$ cat src/rtl/svm_modality_sched_pkg.sv
`default_nettype none
// svm_modality_sched_pkg: issue-FSM states and sizing helper shared by the SVM front-end scheduler.
// Revision: 1.0
package svm_modality_sched_pkg;

  typedef enum logic [1:0] {
    IDLE   = 2'd0,
    SEND_V = 2'd1,
    SEND_A = 2'd2
  } issue_state_t;

  function automatic int ceil_log2(input int value);
    int r;
    r = 0;
    while ((1 << r) < value) r++;
    return r;
  endfunction

endpackage
`default_nettype wire

$ cat src/rtl/svm_ts_fifo.sv
`default_nettype none
// svm_ts_fifo: synchronous circular FIFO for in-flight sample timestamp entries.
// Revision: 1.0
module svm_ts_fifo
  import svm_modality_sched_pkg::*;
#(
  parameter int DW    = 24,
  parameter int DEPTH = 2,
  parameter int CW    = 2
) (
  input  logic          clk,
  input  logic          rst,
  input  logic          push,
  input  logic [DW-1:0] din,
  input  logic          pop,
  output logic [DW-1:0] dout,
  output logic          full,
  output logic          empty,
  output logic [CW-1:0] count
);

  localparam int PW = (DEPTH > 1) ? ceil_log2(DEPTH) : 1;

  logic [DW-1:0] mem [DEPTH];
  logic [PW-1:0] wr_ptr;
  logic [PW-1:0] rd_ptr;
  logic          do_push;
  logic          do_pop;

  // Pointers wrap explicitly so non-power-of-two depths stay in range.
  function automatic logic [PW-1:0] bump(input logic [PW-1:0] p);
    return (p == PW'(DEPTH - 1)) ? '0 : p + PW'(1);
  endfunction

  assign full    = (count == CW'(DEPTH));
  assign empty   = (count == '0);
  assign do_push = push && !full;
  assign do_pop  = pop && !empty;
  assign dout    = mem[rd_ptr];

  always_ff @(posedge clk) begin
    if (do_push) mem[wr_ptr] <= din;
  end

  always_ff @(posedge clk) begin
    if (rst) begin
      wr_ptr <= '0;
      rd_ptr <= '0;
      count  <= '0;
    end else begin
      if (do_push) wr_ptr <= bump(wr_ptr);
      if (do_pop)  rd_ptr <= bump(rd_ptr);
      case ({do_push, do_pop})
        2'b10:   count <= count + CW'(1);
        2'b01:   count <= count - CW'(1);
        default: count <= count;
      endcase
    end
  end

endmodule
`default_nettype wire

$ cat src/rtl/svm_modality_sched.sv
`default_nettype none
// svm_modality_sched: issues valence then arousal vectors to the SVM, bounds in-flight samples
// and returns each result with its sample ID and valence-issue-to-result latency. Revision: 1.0
module svm_modality_sched
  import svm_modality_sched_pkg::*;
#(
  parameter int NBITS            = 16,
  parameter int F_WIDTH          = 20,
  parameter int MAX_INFLIGHT     = 2,
  parameter int LOG_MAX_INFLIGHT = ceil_log2(MAX_INFLIGHT + 1),
  parameter int ID_W             = 8,
  parameter int CYC_W            = 16
) (
  input  logic                        clk,
  input  logic                        rst,
  input  logic [NBITS*F_WIDTH-1:0]    s_v_features,
  input  logic [NBITS*F_WIDTH-1:0]    s_a_features,
  input  logic                        s_valid,
  output logic                        s_ready,
  output logic [NBITS*F_WIDTH-1:0]    svm_in_features,
  output logic                        svm_fin_valid,
  input  logic                        svm_fin_ready,
  input  logic                        svm_valence,
  input  logic                        svm_arousal,
  input  logic                        svm_dout_valid,
  output logic                        svm_dout_ready,
  output logic                        r_valence,
  output logic                        r_arousal,
  output logic [ID_W-1:0]             r_id,
  output logic [CYC_W-1:0]            r_latency,
  output logic                        r_valid,
  input  logic                        r_ready,
  output logic [LOG_MAX_INFLIGHT-1:0] inflight,
  output logic                        err_orphan
);

  localparam int FW = NBITS * F_WIDTH;
  localparam int OW = LOG_MAX_INFLIGHT + 1;

  typedef struct packed {
    logic [ID_W-1:0]  id;
    logic [CYC_W-1:0] t_start;
  } ts_entry_t;

  issue_state_t     state;
  issue_state_t     state_n;
  logic [FW-1:0]    v_cap;
  logic [FW-1:0]    a_cap;
  logic [CYC_W-1:0] cyc;
  logic [CYC_W-1:0] t_start;
  logic [ID_W-1:0]  id_ctr;
  ts_entry_t        push_entry;
  ts_entry_t        pop_entry;
  logic             fifo_full;
  logic             fifo_empty;
  logic             pending_push;
  logic [OW-1:0]    occupancy;
  logic             s_hs;
  logic             v_hs;
  logic             push;
  logic             dout_hs;
  logic             pop;

  // A captured sample not yet pushed still reserves an in-flight slot.
  assign pending_push = (state != IDLE);
  assign occupancy    = {1'b0, inflight} + OW'(pending_push);
  assign s_ready      = !rst && (state == IDLE) && (occupancy < OW'(MAX_INFLIGHT));
  assign s_hs         = s_valid && s_ready;
  assign v_hs         = (state == SEND_V) && svm_fin_ready;
  assign push         = (state == SEND_A) && svm_fin_ready && !fifo_full;

  assign svm_dout_ready = !rst && (!r_valid || r_ready);
  assign dout_hs        = svm_dout_valid && svm_dout_ready;
  assign pop            = dout_hs && !fifo_empty;

  assign push_entry = '{id: id_ctr, t_start: t_start};

  always_ff @(posedge clk) begin
    if (rst) state <= IDLE;
    else     state <= state_n;
  end

  always_comb begin
    state_n         = state;
    svm_fin_valid   = 1'b0;
    svm_in_features = '0;
    case (state)
      IDLE: begin
        if (s_hs) state_n = SEND_V;
      end
      SEND_V: begin
        svm_fin_valid   = 1'b1;
        svm_in_features = v_cap;
        if (svm_fin_ready) state_n = SEND_A;
      end
      SEND_A: begin
        svm_fin_valid   = 1'b1;
        svm_in_features = a_cap;
        if (svm_fin_ready) state_n = IDLE;
      end
      default: state_n = IDLE;
    endcase
  end

  always_ff @(posedge clk) begin
    if (rst) begin
      cyc        <= '0;
      t_start    <= '0;
      id_ctr     <= '0;
      v_cap      <= '0;
      a_cap      <= '0;
      r_valid    <= 1'b0;
      r_valence  <= 1'b0;
      r_arousal  <= 1'b0;
      r_id       <= '0;
      r_latency  <= '0;
      err_orphan <= 1'b0;
    end else begin
      cyc <= cyc + CYC_W'(1);
      if (s_hs) begin
        v_cap <= s_v_features;
        a_cap <= s_a_features;
      end
      if (v_hs) t_start <= cyc;
      if (push) id_ctr <= id_ctr + ID_W'(1);
      if (pop) begin
        r_valence <= svm_valence;
        r_arousal <= svm_arousal;
        r_id      <= pop_entry.id;
        r_latency <= cyc - pop_entry.t_start;
        r_valid   <= 1'b1;
      end else if (r_ready) begin
        r_valid <= 1'b0;
      end
      // A result with nothing outstanding is swallowed and flagged.
      if (dout_hs && fifo_empty) err_orphan <= 1'b1;
    end
  end

  svm_ts_fifo #(
    .DW   (ID_W + CYC_W),
    .DEPTH(MAX_INFLIGHT),
    .CW   (LOG_MAX_INFLIGHT)
  ) u_ts_fifo (
    .clk  (clk),
    .rst  (rst),
    .push (push),
    .din  (push_entry),
    .pop  (pop),
    .dout (pop_entry),
    .full (fifo_full),
    .empty(fifo_empty),
    .count(inflight)
  );

endmodule
`default_nettype wire

$ cat config.mk
export PLATFORM = asap7
export DESIGN_NAME = svm_modality_sched
export DESIGN_NICKNAME = d
export VERILOG_FILES = /design/src/rtl/svm_modality_sched_pkg.sv /design/src/rtl/svm_ts_fifo.sv /design/src/rtl/svm_modality_sched.sv
export SDC_FILE = /design/constraint.sdc
export NUM_CORES = 2
export LEC_CHECK = 0
export BUFFER_PORTS_ARGS = -buffer_cell BUFx2_ASAP7_75t_R
export CAP_MARGIN = 20
export CORE_MARGIN = 1.2
export CORE_UTILIZATION = 25
export CORNER = TC
export CTS_BUF_LIST = BUFx4_ASAP7_75t_R BUFx8_ASAP7_75t_R BUFx16f_ASAP7_75t_R
export CTS_CLUSTER_DIAMETER = 15
export DETAILED_ROUTE_END_ITERATION = 12
export PLACE_DENSITY = 0.46
export SYNTH_ARGS = -nofsm -noshare
export SYNTH_HDL_FRONTEND = slang
export SYNTH_SLANG_ARGS = --single-unit
$ cat constraint.sdc
# times in ps, capacitances in fF
create_clock -name clk -period 628 [get_ports clk]
set_input_delay 94.2 -clock clk [delete_from_list [all_inputs] [get_ports clk]]
set_output_delay 94.2 -clock clk [all_outputs]
set_load 1 [all_outputs]
# After elaboration in Yosys (flattened, before gate mapping)
# Memories as Yosys holds them, arrays and structs flattened. A register that Yosys moved wholly into a read port is not among the register bits.
# Index checks and enable logic that the tools add are counted.
# totals
register_bits	714
out_inout_bits	353
mem_count	1
mem_bits_rw	48
# memory_table
name	words	width	rd	rd_ports_with_merged_regs	wr	line	source
u_ts_fifo.mem	2	24	1	1	1	svm_ts_fifo.sv:24	logic [DW-1:0] mem [DEPTH];
# op_classes
n_reduce_logical	24
addsub	8
n_eq_ne	8
order_cmp	1
mux	15
# op_table
cell	n
320-bit one-hot mux with 2 select lines	1
16-bit by 1-bit adder with 16-bit output (second input constant)	1
16-bit subtractor	1
1-bit logical AND	12
1-bit 2-to-1 mux	9
8-bit by 1-bit adder with 8-bit output (second input constant)	1
2-bit equality test (second input constant)	3
2-bit 2-to-1 mux	3
2-bit inequality test (second input constant)	3
2-bit one-hot mux with 3 select lines	1
2-bit nonzero test	3
2-bit by 1-bit equality test with 1-bit output (second input constant)	2
1-bit zero test	4
2-bit zero test	2
2-bit one-hot mux with 2 select lines	1
2-bit by 1-bit adder with 3-bit output	1
3-bit by 2-bit < comparator with 1-bit output (second input constant)	1
3-bit AND reduction	1
1-bit adder (second input constant)	2
2-bit by 1-bit adder with 2-bit output (second input constant)	1
2-bit OR reduction	1
2-bit by 1-bit subtractor with 2-bit output (second input constant)	1
1-bit logical OR	1

# Depth between registers and ports, before layout
# logic_depth
word_depth	8
ltp_mapped	13
depth_no_buf	11

# Hierarchy
# From an unflattened synthesis, not the netlist that was laid out.
# unflattened
cells_unflattened	3217
area_unflattened_um2	472.800
# by_module_without_submodules
mod	n_inst	seq_area_each_um2	area_per_inst_um2	cells_each
svm_modality_sched	1	207.036	438.406	2954
svm_ts_fifo	1	15.455	34.394	263

# Worst setup path before layout
# No wires, ideal clock.
# synth_timing
path_type	register -> register
startpoint	register (tool-made name)
endpoint	register r_latency[10]
period_less_slack_ps	424.1
stages_incl_launch_ff	14
arrival_ps	403.4
slack_ps	203.9
cell_sequence	DFFHQNx1 -> BUFx2 -> BUFx2 -> BUFx2 -> OA21x2 -> AND2x2 -> FAx1 -> INVx1 -> MAJx2 -> MAJx2 -> OA211x2 -> OA21x2 -> XNOR2x2 -> AOI21x1
# synth_rtl
item	line	source
end signal, assigned	svm_modality_sched.sv:130	r_latency <= cyc - pop_entry.t_start;
end, declared	svm_modality_sched.sv:30	output logic [CYC_W-1:0] r_latency,

# Worst setup path in the final report
# layout_timing
startpoint	register state[1]
endpoint	output port svm_in_features[129]
# layout_via
elab_chain_len	2
# layout_lines
item	line	source
start, declared	svm_modality_sched.sv:45	issue_state_t state;
start signal, assigned	svm_modality_sched.sv:80	else state <= state_n;
2-bit equality test / 2-bit by 1-bit equality test with 1-bit output (equally long branches)	svm_modality_sched.sv:87	case (state)
320-bit one-hot mux with 2 select lines *	svm_modality_sched.sv:87	
end, declared	svm_modality_sched.sv:20	output logic [NBITS*F_WIDTH-1:0] svm_in_features,
# Every way passes the cells marked *; elsewhere a longest branch is shown, timed or not.

==> results.cfg <==
[worst_setup_path]
cp_slowest_stage_delay_ps = 56
setup.worst_path.end_class = output pin
crit_type = reg2out
crit_fanout = 52
crit_path_start_kind = flop
critPathBufInv = 3
required_ps = 534
arrival_ps = 441
crit_chain = INVx1, NAND2x1, BUFx6f, OAI22x1, BUFx2
crit_family = buffers and inverters
crit_slowest_cell = NAND2x1

[power]
p_leak_nw = 504.3
peakVddDrop_mv = 3.292
power.density_nw_per_um2 = 6207

[cts]
clock_path_buffers = 3
holdBufCountCts = 0
clk-insertion-delay-late_ps = 92
cts_buffers = 50
cts_num_sinks = 763
cts_tree = built
path_clk_slew_ps = 17
cts_setup_buffers = 0
cts_resized = 0
htreeDepth = 2
cts-root-buf = BUFx16f

[logic_synthesis]
ys_seq_area_share_pct = 47.13
synth_nets = 3819
ys_seq_elements = 763
synthCells = 3170
syn_area_sq_um = 472.0
synthArstFlopShare_pct = 0
ys.flop_type = DFFHQNx1
avgSynthCellArea_sq_um = 0.1489
synth_top_cell_by_area = DFFHQNx1
ys.warnings.count = 1
synthDistinctLibCells = 32
yosys-top-cells-area = DFFHQNx1 47%, OA211x2 17%, NAND2x1 13%, OAI22x1 9.9%, BUFx2 4.8%
yosysTopAreaCellShare_pct = 47.13

[detailed_routing]
drt-pass1-iter-count = 5
drtIter0Drc = 887
vias = 34942
wl_per_cell_microns = 3.535
ant_nets = 0
via_per_inst = 7.909
drc = 0
wl_mm = 15.62

[timing]
tns_ps = 0
final.min_clock_period_ps = 535.2
max_clock_freq_mhz = 1868
fin_ws_ps = 92.79
min_period_over_period_pct = 85.22
hold_violations = 0
worstMarginPinSlew_ps = 412.2
slew_violations = 66
finClkSkew_ps = 12.10
relSlewSlack_pct = -28.81
setup_viol = 0
rsz0062_at_grt = false

[floorplan]
die_area_sq_um = 2103
dieWidth_microns = 45.85
start_util_pct = 25.20
chipHeight_microns = 45.85
std_cell_rows = 160
pin_count = 1001
core_area_sq_um = 1873

[cells_and_area]
drive_gt1_share_pct = 50.26
syn_to_final_growth_pct = 19.90
antenna_cells = 0
fillerInstances = 8346
final_nets = 4626

[placed_design]
dpl_worst_slack_ps = 134.2
hpwl_mm = 11.47
gp_congestion = 0.5495
portBuffers = 1000

[global_route]
grt_pass1_vias = 31444
track_usage_pct = 8.465
grt-ovfl-total = 0
grt_pass1_wl_mm = 21.52
grt_max_degree = 171

[run]
cap_violations = 0

[worst_hold_path]
hp-class = in2reg

[run_status]
status = finished with violations
failed_checks = slew limit
kinds of logic (layout without fill, tap and decap cells):
group                    after synthesis  count (layout)  synth area share [%]
XOR/XNOR                              37              37                 1.260
AND/OR/NAND/NOR                      858             858                 16.01
buffers and inverters                379            1226                 5.520
flip-flops                           763             763                 47.13
adder cells (fa/ha/maj)               10              10                0.2934
AO/OA/AOI/OAI                       1123            1123                 29.78
worst register-to-register path: stages (launching register included):
cell      delay [ps]
DFFHQNx1         100
INVx1            108
AOI21x1           56
XNOR2x2           57
OR4x1             45
AO21x1            23
OA211x2           35
XNOR2x2           30
OA21x2            20
routing by layer:
metal  vias up  track usage (%)  wire [microns]
M7           -                0               0
M6           0                0               0
M5           2            5.431            1687
M4         776            5.128            1979
M3        1936            13.89            6133
M2       19195            17.99            5815
M1       13033                -               -
through the flow:
step | hold WS (ps) | power (mW) | cells | area [sq um] | utilization (%)
6_report | 31.73 | 3.513 | 4418 | 566.0 | 30.21
5_1_grt | 21.37 | 3.613 | 4418 | 566.0 | 30.21
4_1_cts | 13.82 | 3.540 | 4418 | 566.0 | 30.21
3_5_place_dp | 52.29 | 2.285 | 4326 | 542.8 | 28.98
3_3_place_gp | 51.51 | 2.285 | 4326 | 542.8 | 28.98
2_1_floorplan | 50.60 | 2.148 | 3170 | 472.0 | -
cells in the mapped netlist (2+ instances only):
cell / count
AND4x1: 5
OAI21x1: 7
OA211x2: 686
MAJx2: 9
XNOR2x2: 31
OR2x2: 38
AOI211x1: 9
AND3x1: 45
INVx1: 59
AO211x2: 2
OR4x1: 8
OA22x2: 2
OR3x1: 13
NOR3x1: 2
AND2x2: 47
OR5x1: 4
AOI21x1: 56
BUFx3: 5
BUFx2: 314
OA21x2: 28
OAI22x1: 321
NOR2x1: 8
DFFHQNx1: 763
NAND2x1: 687
AO21x1: 10
XOR2x2: 5
worst paths after layout:
kind / startpoint / end / slack [ps] / cells past startpoint
worst max register to register: flop / r_latency[15] / 138 / 8
worst min register to register: u_ts_fifo.mem[0][19] / u_ts_fifo.mem[0][19] / 52 / 1
worst max-delay path: state[1] / svm_in_features[129] / 93 / 5
worst min-delay path: s_v_features[241] / v_cap[241] / 32 / 2
final cells by class:
| type | count | area [sq um] | area share [%] |
|---|---|---|---|
| clock buffer | 71 | 19.71 | 3.483 |
| tap | 401 | 11.69 | 2.066 |
| clock inverter | 21 | 3.470 | 0.6131 |
| inverter | 59 | 2.624 | 0.4637 |
| multi-input combinational | 2028 | 223.6 | 39.50 |
| sequential | 763 | 222.5 | 39.31 |
| timing repair buffer | 1075 | 82.44 | 14.57 |
flip-flops by register name (all words and copies together), names as in the netlist, named ones only:
| signal | flops |
|---|---|
| u_ts_fifo.mem | 48 |
| cyc | 16 |
| state | 2 |
| r_id | 8 |
| r_arousal | 1 |
| u_ts_fifo.count | 2 |
| id_ctr | 8 |
| t_start | 16 |
| r_valid | 1 |
| v_cap | 320 |
| err_orphan | 1 |
| u_ts_fifo.wr_ptr | 1 |
| u_ts_fifo.rd_ptr | 1 |
| a_cap | 320 |
| r_valence | 1 |
| r_latency | 16 |
power by group:
part | internal (mW) | total (mW) | switching (mW)
registers | 1.60 | 1.70 | 0.101
logic | 0.291 | 0.539 | 0.248
clock network | 0.683 | 1.27 | 0.588
placed cells by master, fill, tap and decap left out, types with 8 or more instances in the layout:
cell type | Yosys | routed
BUFx2 | 314 | 1000
DFFHQNx1 | 763 | 763
NAND2x1 | 687 | 686
OA211x2 | 686 | 686
OAI22x1 | 321 | 321
INVx1 | 59 | 58
AOI21x1 | 56 | 56
BUFx16f | 0 | 53
AND2x2 | 47 | 47
AND3x1 | 45 | 45
BUFx3 | 5 | 43
OR2x2 | 38 | 38
XNOR2x2 | 31 | 31
OA21x2 | 28 | 28
BUFx6f | 1 | 25
OR3x1 | 13 | 13
BUFx8 | 0 | 12
AO21x1 | 10 | 10
AOI211x1 | 9 | 9
MAJx2 | 9 | 9
NOR2x1 | 8 | 8
OR4x1 | 8 | 8
Note: power is estimated with default switching activity, not from simulation.
